**src/rtl/lcd_hd44780_responder.sv**
```systemverilog
// LCD-side HD44780 4-wire bus responder: decodes host strobes and emulates the busy flag and address counter.
// Define LCD_RESPONDER_DDRAM_EN to add a 128x8 DDRAM behind data reads/writes; without it data reads return 0x00.
module lcd_hd44780_responder #(
  parameter int BUSY_CYCLES      = 2000,
  parameter int BUSY_LONG_CYCLES = 76500,
  parameter int CNT_W            = 21
) (
  input  logic       CLK,
  input  logic       RESET,
  input  logic       LCD_E,
  input  logic       LCD_RS,
  input  logic       LCD_RW,
  input  logic [3:0] LCD_D_in,
  output logic [3:0] LCD_D_out,
  output logic       LCD_D_oe,
  output logic       cmd_valid,
  output logic [7:0] cmd_byte,
  output logic       cmd_rs,
  output logic       busy,
  output logic [6:0] addr,
  output logic       mode4bit,
  output logic       proto_err
);

  // state     | meaning
  // IDLE      | waiting for a qualified E rise
  // WR_STROBE | host write nibble in progress, data latched on E fall
  // RD_STROBE | host read nibble in progress, D driven until E fall
  typedef enum logic [1:0] {IDLE, WR_STROBE, RD_STROBE} state_t;

  state_t           r_state;
  logic [2:0]       r_e_s;
  logic [1:0]       r_rs_s, r_rw_s;
  logic [3:0]       r_d_s1, r_d_s2;
  logic             r_armed;
  logic [3:0]       r_d_out;
  logic             r_oe, r_cmd_valid, r_cmd_rs, r_perr;
  logic [7:0]       r_cmd_byte;
  logic [6:0]       r_ac;
  logic             r_mode4, r_phase_lo;
  logic [CNT_W-1:0] r_cnt;
  logic [3:0]       r_hi_nib;
  logic             r_hi_rs, r_hi_rw, r_stb_rs;

  logic       w_e, w_e_d, w_rise, w_fall, w_rs, w_rw, w_busy;
  logic [7:0] w_rd_data, w_byte;
  logic [3:0] w_rd_nib;
  logic       w_acc, w_mis, w_brs, w_rd_inc, w_is_home;

  // Synchronisers are deliberately not reset so a strobe held across RESET is still seen as high.
  always_ff @(posedge CLK) begin
    r_e_s  <= {r_e_s[1:0], LCD_E};
    r_rs_s <= {r_rs_s[0], LCD_RS};
    r_rw_s <= {r_rw_s[0], LCD_RW};
    r_d_s1 <= LCD_D_in;
    r_d_s2 <= r_d_s1;
  end

  assign w_e    = r_e_s[1];
  assign w_e_d  = r_e_s[2];
  assign w_rise = w_e & ~w_e_d & r_armed;
  assign w_fall = ~w_e & w_e_d;
  assign w_rs   = r_rs_s[1];
  assign w_rw   = r_rw_s[1];
  assign w_busy = (r_cnt != '0);

  always_comb begin
    w_rd_nib = {w_busy, r_ac[6:4]};
    if (r_mode4) begin
      if (w_rs)            w_rd_nib = r_phase_lo ? w_rd_data[3:0] : w_rd_data[7:4];
      else if (r_phase_lo) w_rd_nib = r_ac[3:0];
    end
  end

  always_comb begin
    w_acc  = 1'b0;
    w_mis  = 1'b0;
    w_byte = {r_d_s2, 4'h0};
    w_brs  = w_rs;
    if (w_fall && r_state == WR_STROBE) begin
      if (!r_mode4) begin
        w_acc = 1'b1;
      end else if (r_phase_lo) begin
        w_byte = {r_hi_nib, r_d_s2};
        if (w_rs != r_hi_rs || r_hi_rw) w_mis = 1'b1;
        else                            w_acc = 1'b1;
      end
    end
    if (w_fall && r_state == RD_STROBE && r_mode4 && r_phase_lo &&
        (r_stb_rs != r_hi_rs || !r_hi_rw))
      w_mis = 1'b1;
  end

  assign w_rd_inc  = w_fall && (r_state == RD_STROBE) && r_mode4 && r_phase_lo && !w_mis && r_stb_rs;
  assign w_is_home = (w_byte == 8'h01) || (w_byte[7:1] == 7'h01);

`ifdef LCD_RESPONDER_DDRAM_EN
  logic [7:0] r_ram [128];
  logic       r_clr_act;
  logic [6:0] r_clr_idx;

  assign w_rd_data = r_ram[r_ac];

  always_ff @(posedge CLK) begin
    if (r_clr_act)         r_ram[r_clr_idx] <= 8'h20;
    else if (w_acc && w_brs) r_ram[r_ac]    <= w_byte;
  end

  always_ff @(posedge CLK) begin
    if (RESET) begin
      r_clr_act <= 1'b0;
      r_clr_idx <= '0;
    end else if (w_acc && !w_brs && w_byte == 8'h01) begin
      r_clr_act <= 1'b1;
      r_clr_idx <= '0;
    end else if (r_clr_act) begin
      r_clr_idx <= r_clr_idx + 7'd1;
      if (r_clr_idx == 7'h7F) r_clr_act <= 1'b0;
    end
  end
`else
  assign w_rd_data = 8'h00;
`endif

  always_ff @(posedge CLK) begin
    if (RESET) begin
      r_state     <= IDLE;
      r_armed     <= 1'b0;
      r_d_out     <= '0;
      r_oe        <= 1'b0;
      r_cmd_valid <= 1'b0;
      r_cmd_byte  <= '0;
      r_cmd_rs    <= 1'b0;
      r_perr      <= 1'b0;
      r_ac        <= '0;
      r_mode4     <= 1'b0;
      r_phase_lo  <= 1'b0;
      r_cnt       <= '0;
      r_hi_nib    <= '0;
      r_hi_rs     <= 1'b0;
      r_hi_rw     <= 1'b0;
      r_stb_rs    <= 1'b0;
    end else begin
      r_cmd_valid <= 1'b0;
      r_perr      <= w_mis;
      if (!w_e && !w_e_d) r_armed <= 1'b1;
      if (w_busy) r_cnt <= r_cnt - 1'b1;

      case (r_state)
        IDLE: begin
          if (w_rise) begin
            r_stb_rs <= w_rs;
            if (w_rw) begin
              r_state <= RD_STROBE;
              r_oe    <= 1'b1;
              r_d_out <= w_rd_nib;
            end else begin
              r_state <= WR_STROBE;
            end
          end
        end
        WR_STROBE: begin
          if (w_fall) begin
            r_state <= IDLE;
            if (r_mode4) begin
              r_phase_lo <= ~r_phase_lo;
              if (!r_phase_lo) begin
                r_hi_nib <= r_d_s2;
                r_hi_rs  <= w_rs;
                r_hi_rw  <= 1'b0;
              end
            end
          end
        end
        RD_STROBE: begin
          if (w_fall) begin
            r_state <= IDLE;
            r_oe    <= 1'b0;
            if (r_mode4) begin
              r_phase_lo <= ~r_phase_lo;
              if (!r_phase_lo) begin
                r_hi_rs <= r_stb_rs;
                r_hi_rw <= 1'b1;
              end
            end
          end
        end
        default: r_state <= IDLE;
      endcase

      if (w_rd_inc) r_ac <= r_ac + 7'd1;

      // A write landing while busy is still decoded; the error pulse only flags the timing violation.
      if (w_acc) begin
        r_cmd_valid <= 1'b1;
        r_cmd_byte  <= w_byte;
        r_cmd_rs    <= w_brs;
        r_perr      <= w_busy;
        r_cnt       <= CNT_W'(BUSY_CYCLES);
        if (!w_brs) begin
          if (w_is_home) begin
            r_ac  <= '0;
            r_cnt <= CNT_W'(BUSY_LONG_CYCLES);
          end else if (w_byte[7]) begin
            r_ac <= w_byte[6:0];
          end else if (w_byte[7:5] == 3'b001) begin
            r_mode4 <= ~w_byte[4];
          end
        end else begin
          r_ac <= r_ac + 7'd1;
        end
      end
    end
  end

  assign LCD_D_out = r_d_out;
  assign LCD_D_oe  = r_oe;
  assign cmd_valid = r_cmd_valid;
  assign cmd_byte  = r_cmd_byte;
  assign cmd_rs    = r_cmd_rs;
  assign busy      = w_busy;
  assign addr      = r_ac;
  assign mode4bit  = r_mode4;
  assign proto_err = r_perr;

endmodule
```
**config.mk**
```make
export PLATFORM = asap7
export DESIGN_NAME = lcd_hd44780_responder
export DESIGN_NICKNAME = d
export VERILOG_FILES = /design/src/rtl/lcd_hd44780_responder.sv
export SDC_FILE = /design/constraint.sdc
export NUM_CORES = 1
export LEC_CHECK = 0
export BUFFER_PORTS_ARGS = -buffer_cell BUFx2_ASAP7_75t_R
export CAP_MARGIN = 20
export CORE_MARGIN = 1.5
export CORE_UTILIZATION = 45
export CORNER = BC
export CTS_CLUSTER_SIZE = 12
export DETAILED_ROUTE_END_ITERATION = 12
export PLACE_DENSITY = 0.63
export SYNTH_ARGS = -nofsm -noshare
export SYNTH_HDL_FRONTEND = slang
export SYNTH_SLANG_ARGS = --single-unit
export TNS_END_PERCENT = 50
```
**constraint.sdc**
```tcl
# times in ps, capacitances in fF
create_clock -name CLK -period 350 [get_ports CLK]
set_input_delay 35 -clock CLK [delete_from_list [all_inputs] [get_ports CLK]]
set_output_delay 35 -clock CLK [all_outputs]
set_load 2 [all_outputs]
```
==> impl_metrics.env, run 1 <==
export IMPL_status="completed"
export IMPL_dp_hpwl_um=686
export IMPL_grt_pass1_vias=3217
export IMPL_path_common_cell="AND4x1"
export IMPL_ys_async_sr_fraction_pct=0
export IMPL_yosysTopAreaCell="DFFHQNx1"
export IMPL_grt_total_usage_pct=6.49
export IMPL_synth_area_um2=50.7
export IMPL_pin_count=34
export IMPL_n_antenna_cell=0
export IMPL_die_w_um=13.6
export IMPL_crit_slowest_cell="DFFHQNx1"
export IMPL_io_buffers=33
export IMPL_final_layout_size_suffix_gt1_share_pct=36.6
export IMPL_wl_per_cell_um=1.86
export IMPL_clkTransAtPathRegs_ps=25
export IMPL_synth_comb_area_leader="compound AO/OA/AOI/OAI gates"
export IMPL_clock_skew_ps=3.88
export IMPL_maxCapViolations=0
export IMPL_avgSynthCellArea_um2=0.134
export IMPL_p_total_uw=812
export IMPL_ir_worst_vdd_v=0.00699
export IMPL_final_nets=430
export IMPL_max_clock_freq_ghz=3.62
export IMPL_setup_viol=0
export IMPL_synth_compound_area_share_pct=24.8
export IMPL_ys_flop_type="DFFHQNx1"
export IMPL_r2r_start="r_state[0]"
export IMPL_htree_levels=3
export IMPL_grt_busiest_layer="M3"
export IMPL_min_period_ps=276
export IMPL_endpoint_kind="output pin"
export IMPL_synth_top_area_share_pct=40.9
export IMPL_dpl_worst_slack_ps=83.5
export IMPL_antenna_left=0
export IMPL_grt_pass1_wl_um=1520
export IMPL_power_per_cell_area_mw_per_mm2=14400
export IMPL_fin_crit_sh_pct=78.8
export IMPL_synth_xor_area_share_pct=5.47
export IMPL_critPathLaunch="r_cnt[4]"
export IMPL_seq_area_frac_synth_pct=40.9
export IMPL_cts_tree="done"
export IMPL_worstSetupPathType="flop to output pin"
export IMPL_clock_sinks=71
export IMPL_synth_distinct_cells=38
export IMPL_dieArea_um2=185
export IMPL_first_pass_iters=4
export IMPL_crit_buf_inv=1
export IMPL_worstHoldStart="LCD_D_in[1]"
export IMPL_clockBufferDepth=2
export IMPL_use_m3_pct=13.7
export IMPL_hold_class="input pin to flop"
export IMPL_relSlewSlack_pct=65.3
export IMPL_grt_use_m4_pct=2.84
export IMPL_rows=38
export IMPL_vias=3436
export IMPL_ctsRootBufferMaster="BUFx2"
export IMPL_synthTopCellsByCount="DFFHQNx1 (71), INVx1 (49), AO21x1 (26), AND2x2 (23), AND3x1 (22)"
export IMPL_setup_ws_ps=74.1
export IMPL_yosysWarnings=1
export IMPL_cp_cell_sequence="AND4x1 -> AND4x1 -> NAND2x1 -> BUFx2"
export IMPL_p_leak_nw=35.6
export IMPL_start_kind="flop"
export IMPL_clk_latency_ps=48
export IMPL_drv_slew=0
export IMPL_hold_violations=0
export IMPL_syn_num_nets=388
export IMPL_rsz0062_at_grt="no"
export IMPL_vias_per_cell=6.84
export IMPL_syn_to_final_growth_pct=11.3
export IMPL_core_um2=109
export IMPL_grt_max_degree=28
export IMPL_grt_overflow_total=0
export IMPL_die_h_um=13.6
export IMPL_synthMostInstantiatedCell="DFFHQNx1"
export IMPL_use_m2_pct=13.3
export IMPL_worst_pin_slew_ps=111
export IMPL_drtIter0Drc=79
export IMPL_tns_ps=0
export IMPL_worstPathMaxFanout=18
export IMPL_drcViolationCount=0
export IMPL_synth_simple_gate_area_share_pct=21.3
export IMPL_required_ps=315
export IMPL_synth_area_leaders="DFFHQNx1 (41%), AO21x1 (4.5%), INVx1 (4.2%)"
export IMPL_routabilityCongestion=0.540
export IMPL_cts_buffers=9
export IMPL_cp_slowest_stage_delay_ps=50
export IMPL_routed_wl_um=932
export IMPL_critPathArrivalTime_ps=241
export IMPL_synth_fa_ha_area_share_pct=0
export IMPL_initial_core_util_pct=46.7
export IMPL_critical_path_top_delay_family="simple AND/OR/NAND/NOR gates"
export IMPL_ys_seq_elements=71
export IMPL_synthCells=379
## state kept, by name, summed over array words and instances, names as in the netlist, 2 cells and up
name       cells
r_cnt         21
cmd_byte       8
r_state        2
r_d_s1         4
r_rw_s         2
r_hi_nib       4
addr           7
r_rs_s         2
r_e_s          3
LCD_D_out      4
r_d_s2         4
## placed cells by master, fill, tap and decap left out, types with 3 or more instances in the layout
cell type,synthesis,layout
AND2x2,23,23
AND3x1,22,22
AND4x1,8,8
AND5x1,7,7
AO21x1,26,26
AO22x1,3,3
AO32x1,6,6
AOI211x1,3,3
AOI21x1,12,12
AOI221x1,4,4
BUFx2,12,59
BUFx3,4,3
DFFHQNx1,71,71
INVx1,49,49
NAND2x1,19,19
NOR2x1,9,9
OA211x2,17,17
OA21x2,21,21
OAI21x1,5,5
OAI22x1,4,4
OR2x2,8,8
OR3x1,6,6
OR5x1,6,6
XNOR2x1,3,3
XNOR2x2,11,11
XOR2x2,3,3
## where the power goes
| group | switching (mW) | internal [mW] | total [mW] | leakage [nW] |
|---|---|---|---|---|
| clock | 0.107 | 0.0864 | 0.193 | 1.08 |
| combinational | 0.103 | 0.144 | 0.247 | 23.0 |
| sequential | 0.0261 | 0.346 | 0.372 | 11.4 |
## per-stage QoR
stage	util (%)	hold WS [ps]	instances	instance area (µm²)
3_5_place_dp	49.6	28.4	472	53.9
2_1_floorplan	-	25.8	379	50.7
6_report	51.9	8.22	502	56.4
3_3_place_gp	49.6	28.3	472	53.9
4_1_cts	51.9	5.85	502	56.4
5_1_grt	51.9	2.90	502	56.4
## tightest hold or removal path, stage by stage
cell and delay [ps]:
BUFx2 10, BUFx2 12, BUFx2 12
## per-layer routing
metal  wire length [µm]  part of all wire [%]
M2                  365                    39
M3                  473                    51
M4                   67                   7.2
M5                   26                   2.8
M6                    0                     0
M7                    0                     0
## final timing paths
check	slack, ps	cells past startpoint	endpoint
hold / removal	8	3	r_d_s1[1]
setup / recovery	74	4	busy
hold reg to reg	26	1	r_d_s2[3]
setup reg to reg	79	6	addr[4]
## layout make-up
class,count,area [µm²]
Clock buffer,14,1.34
Clock inverter,2,0.146
Fill cell,589,52.2
Inverter,50,2.20
Multi-Input combinational cell,239,26.1
Sequential cell,71,20.7
Tap cell,76,2.22
Timing Repair Buffer,50,3.69
## what timing repair did
action,CTS,global route
gates resized for setup,0,0
setup buffers,0,0
hold buffers,14,0
hold endpoints to repair,7,0
## kinds of logic (layout without fill, tap and decap cells)
| family | Yosys count | in the layout |
|---|---|---|
| AOI/OAI and AO/OA | 108 | 108 |
| xor gates and xnor gates | 17 | 17 |
| buffers and inverters | 69 | 116 |
| DFF | 71 | 71 |
| and+or+nand+nor | 114 | 114 |
Note: power is estimated with default switching activity, not from simulation.
==> run 2: changes to the inputs <==
Settings changed: ABC_AREA set to 1, PLACE_DENSITY 0.63 to 0.65.
Clock period 350 ps to 240 ps, I/O delays scaled along.
==> impl_metrics.env, run 2 <==
export IMPL_clock_sinks=71
export IMPL_die_w_um=14.1
export IMPL_ir_worst_vdd_v=0.0154
export IMPL_grt_pass1_vias=3544
export IMPL_final_cells=593
export IMPL_core_um2=120
export IMPL_maxCapViolations=0
export IMPL_endpoint_kind="output pin"
export IMPL_clkTransAtPathRegs_ps=16
export IMPL_hold_class="input pin to flop"
export IMPL_drcViolationCount=0
export IMPL_required_ps=216
export IMPL_synth_top_area_share_pct=37.2
export IMPL_dp_cells=546
export IMPL_hold_depth=4
export IMPL_seq_area_frac_synth_pct=37.2
export IMPL_grt_pass1_wl_um=1660
export IMPL_ys_flop_type="DFFHQNx1"
export IMPL_critPathLaunch="r_cnt[0]"
export IMPL_regMostFlops="r_cnt"
export IMPL_cts_tree="done"
export IMPL_clock_skew_ps=2.82
export IMPL_pin_count=34
export IMPL_stdcell_area_um2=65.8
export IMPL_worstHoldStart="LCD_E"
export IMPL_dpl_worst_slack_ps=12.0
export IMPL_ys_async_sr_fraction_pct=0
export IMPL_placed_area_um2=61.0
export IMPL_r2r_start="r_state[1]"
export IMPL_grt_max_degree=29
export IMPL_max_clock_freq_ghz=4.34
export IMPL_worst_pin_slew_ps=66.0
export IMPL_die_h_um=14.1
export IMPL_avgSynthCellArea_um2=0.131
export IMPL_setup_ws_ps=9.73
export IMPL_vias_per_cell=6.23
export IMPL_ctsRootBufferMaster="BUFx4"
export IMPL_tns_ps=0
export IMPL_first_pass_iters=4
export IMPL_syn_to_final_growth_pct=18.3
export IMPL_final_cell_mix="DFFHQNx1 (71), INVx1 (67), BUFx2 (54)"
export IMPL_grt_total_usage_pct=6.60
export IMPL_worstSetupPathType="flop to output pin"
export IMPL_synthMostInstantiatedCell="DFFHQNx1"
export IMPL_routed_wl_um=1010
export IMPL_synth_distinct_cells=31
export IMPL_rsz0062_at_grt="no"
export IMPL_yosysWarnings=1
export IMPL_initial_core_util_pct=46.5
export IMPL_power_per_cell_area_mw_per_mm2=24600
export IMPL_synthCells=426
export IMPL_syn_num_nets=435
export IMPL_n_antenna_cell=0
export IMPL_drv_slew=0
export IMPL_io_buffers=33
export IMPL_hold_violations=0
export IMPL_grt_overflow_total=0
export IMPL_synthTopCellsByCount="DFFHQNx1 (71), INVx1 (67), NAND2x1 (36), NOR2x1 (34), AOI21x1 (27)"
export IMPL_min_period_ps=230
export IMPL_routabilityCongestion=0.544
export IMPL_clockBufferDepth=2
export IMPL_drtIter0Drc=99
export IMPL_clk_latency_ps=47
export IMPL_final_nets=518
export IMPL_synth_area_leaders="DFFHQNx1 (37%), NAND2x1 (5.7%), AOI21x1 (5.7%)"
export IMPL_final_layout_size_suffix_gt1_share_pct=33.3
export IMPL_regToRegSetupSlack_ps=16
export IMPL_antenna_left=0
export IMPL_setup_viol=0
export IMPL_cts_buffers=9
export IMPL_hold_slack_ps=10.7
export IMPL_layout_commonest_cell="DFFHQNx1"
export IMPL_rows=40
export IMPL_holdPathEnd="r_e_s[0]"
export IMPL_worstPathMaxFanout=4
export IMPL_yosysTopAreaCell="DFFHQNx1"
export IMPL_vias=3697
export IMPL_largest_reg_flops=21
export IMPL_wl_per_cell_um=1.70
export IMPL_dp_hpwl_um=784
export IMPL_reg2reg_to="addr[0]"
export IMPL_critPathArrivalTime_ps=206
export IMPL_fin_crit_sh_pct=95.9
export IMPL_synth_area_um2=55.6
export IMPL_dieArea_um2=199
export IMPL_htree_levels=3
export IMPL_p_leak_nw=42.3
export IMPL_relSlewSlack_pct=79.4
export IMPL_status="completed"
export IMPL_r2r_cells=9
export IMPL_start_kind="flop"
export IMPL_ys_seq_elements=71
-- run 2: worst max-delay path by stage --
stage / slack [ps] / cells past startpoint / endpoint
after floorplan: 21 / 9 / addr[5]
after global placement: 16 / 9 / r_cnt[9]
after detailed placement: 12 / 9 / r_cnt[9]
after CTS: 1 / 8 / busy
after global routing: 0.4 / 8 / busy
final: 10 / 8 / busy
-- run 2: report_power, final --
part	internal (mW)	switching [mW]
clock	0.243	0.155
combinational	0.302	0.325
sequential	0.538	0.0520
-- run 2: critical path, cell delays in order (launching register included) --
cell and delay, ps:
DFFHQNx1 45, NAND2x2 16, NOR2x2 12, NAND2x2 12, NOR2x2 12, NAND2x2 14, NOR3x1 16, NAND3x2 14
BUFx3 17
-- run 2: cell families after synthesis --
logic type      Yosys count  share of synthesized area [%]
xor+xnor                 18                           5.22
compound gates          102                           20.8
buf+inv                  80                           7.13
flops                    71                           37.2
simple gates            155                           29.7
-- run 2: through the flow --
| stage | power [mW] | utilization [%] |
|---|---|---|
| 3_5_place_dp | 1.17 | 51.1 |
| 5_1_grt | 1.67 | 55.0 |
| 6_report | 1.62 | 55.0 |
| 3_3_place_gp | 1.17 | 51.1 |
| 2_1_floorplan | 1.12 | - |
| 4_1_cts | 1.61 | 54.8 |
-- run 2: cell type report --
class / instances / area, µm²
clock buffers: 15 / 2.25
fillers: 640 / 53.8
inverters: 71 / 3.19
multi-input cells: 275 / 31.0
flip-flops and latches: 71 / 20.7
well taps: 80 / 2.33
repair buffers: 81 / 6.37
-- run 2: layer usage --
metal  vias up  global-route usage, %  routed length [µm]
M1        1548                      -                   -
M2        1983                   13.3                 377
M3         131                   14.2                 538
M4          35                   2.75                  61
M5           0                   1.73                  30
M6           0                      0                   0
M7           -                      0                   0
-- run 2: what timing repair did --
item	in CTS	in global routing
gates resized for setup	0	1
hold endpoints to repair	7	0
setup buffers	8	3
hold buffers	21	0
pin swaps	5	3
endpoints found under the setup margin	1	1
==> run 3: changes to the inputs <==
Settings changed: CORE_ASPECT_RATIO set to 1.1.
==> impl_metrics.env, run 3 (synthesized netlist as in run 2, its figures left out) <==
export IMPL_syn_to_final_growth_pct=18.3
export IMPL_die_w_um=13.6
export IMPL_setup_viol=0
export IMPL_drv_slew=0
export IMPL_clock_skew_ps=3.81
export IMPL_crit_slowest_cell="DFFHQNx1"
export IMPL_cts_buffers=9
export IMPL_finish_utilization_pct=54.8
export IMPL_grt_pass1_vias=3619
export IMPL_largest_reg_flops=21
export IMPL_routed_wl_um=1040
export IMPL_worstPathMaxFanout=3
export IMPL_multiInputGateArea_um2=31.0
export IMPL_core_um2=120
export IMPL_routabilityCongestion=0.555
export IMPL_regMostFlops="r_cnt"
export IMPL_path_common_cell="NAND2x2"
export IMPL_final_layout_size_suffix_gt1_share_pct=33.5
export IMPL_r2r_start="r_e_s[2]"
export IMPL_setup_ws_ps=9.35
export IMPL_layout_commonest_cell="DFFHQNx1"
export IMPL_die_h_um=14.7
export IMPL_start_kind="flop"
export IMPL_route_m3_wl_um=546
export IMPL_clock_sinks=71
export IMPL_worstSetupPathType="flop to output pin"
export IMPL_pin_count=34
export IMPL_cts_tree="done"
export IMPL_clk_latency_ps=49
export IMPL_max_clock_freq_ghz=4.34
export IMPL_vias=3708
export IMPL_p_leak_nw=42.1
export IMPL_dieArea_um2=199
export IMPL_top_layer="M5"
export IMPL_worstHoldStart="LCD_D_in[1]"
export IMPL_final_nets=518
export IMPL_io_buffers=33
export IMPL_drtIter0Drc=44
export IMPL_critPathLaunch="r_cnt[0]"
export IMPL_min_period_ps=231
export IMPL_cp_slowest_stage_delay_ps=45
export IMPL_wl_m4_um=67
export IMPL_initial_core_util_pct=46.3
export IMPL_fill_cells=610
export IMPL_cts_resized=0
export IMPL_hold_violations=0
export IMPL_clkTransAtPathRegs_ps=19
export IMPL_grt_pass1_wl_um=1680
export IMPL_dpl_worst_slack_ps=9.47
export IMPL_maxCapViolations=0
export IMPL_regArea_um2=20.7
export IMPL_power_per_cell_area_mw_per_mm2=23900
export IMPL_final_cell_mix="DFFHQNx1 (71), INVx1 (67), BUFx2 (54)"
export IMPL_antenna_left=0
export IMPL_grt_total_usage_pct=6.74
export IMPL_relSlewSlack_pct=80.5
export IMPL_required_ps=216
export IMPL_grt_max_degree=21
export IMPL_fin_crit_sh_pct=96.1
export IMPL_rows=42
export IMPL_wl_m2_um=402
export IMPL_ir_worst_vdd_v=0.0148
export IMPL_status="completed"
export IMPL_endpoint_kind="output pin"
export IMPL_htree_levels=3
export IMPL_vias_per_cell=6.20
export IMPL_n_antenna_cell=0
export IMPL_first_pass_iters=2
export IMPL_dp_hpwl_um=785
export IMPL_worst_pin_slew_ps=62.5
export IMPL_critPathArrivalTime_ps=207
export IMPL_grt_overflow_total=0
export IMPL_clockBufferDepth=2
export IMPL_cp_cell_sequence="NAND2x2 -> NOR2x2 -> NAND2x2 -> NOR2x2 -> NAND2x2 -> NOR3x1 -> NAND3x2 -> BUFx2"
export IMPL_drcViolationCount=0
export IMPL_hold_class="input pin to flop"
export IMPL_wl_per_cell_um=1.73
export IMPL_ctsRootBufferMaster="BUFx4"
-- run 3: path summary, 6_finish.rpt --
kind	to	slack, ps	cells past startpoint
worst min-delay path	r_d_s1[1]	8	4
worst max register to register	addr[4]	16	10
worst max-delay path	busy	9	8
worst min register to register	r_d_s2[0]	26	1
-- run 3: metrics by stage --
stage	cell area (µm²)	hold WS, ps	power, mW	instances	setup TNS, ps
3_5_place_dp	61.1	25.8	1.17	549	0
4_1_cts	65.6	6.85	1.57	596	0
3_3_place_gp	61.1	25.7	1.17	549	0
5_1_grt	65.8	5.39	1.62	598	-0.127
6_report	65.8	8.05	1.57	598	0
2_1_floorplan	55.6	14.8	1.12	426	0
-- run 3: metal layers --
metal | vias up | global-route usage, %
M1 | 1549 | -
M2 | 1997 | 13.5
M3 | 133 | 14.7
M4 | 29 | 2.42
M5 | 0 | 1.93
M6 | 0 | 0
M7 | - | 0
-- run 3: timing repair --
action / CTS / global route
gates cloned: 0 / 0
pin swaps: 5 / 3
setup endpoints to repair: 1 / 1
setup buffers: 10 / 2
hold endpoints to repair: 7 / 0
hold buffers: 21 / 0
-- run 3: layout make-up --
cell class / count / area share, %
clock buffer: 10 / 2.06
clock inverter: 6 / 1.22
inverter: 71 / 4.85
multi-input combinational: 275 / 47.0
sequential: 71 / 31.5
tap: 84 / 3.72
timing repair buffer: 81 / 9.66
-- run 3: report_power, final --
part           leakage, nW  switching [mW]  internal (mW)
Sequential            11.4          0.0512          0.536
Combinational         29.0           0.328          0.303
Clock                 1.61           0.190          0.164
Total                 42.1           0.569           1.00
-- run 3: worst max-delay path: cells and delay by family, from the launching register on --
| kind | cells | cell delay [ps] |
|---|---|---|
| flip-flops | 1 | 45 |
| buffers and inverters | 1 | 18 |
| AND/OR/NAND/NOR | 7 | 93 |
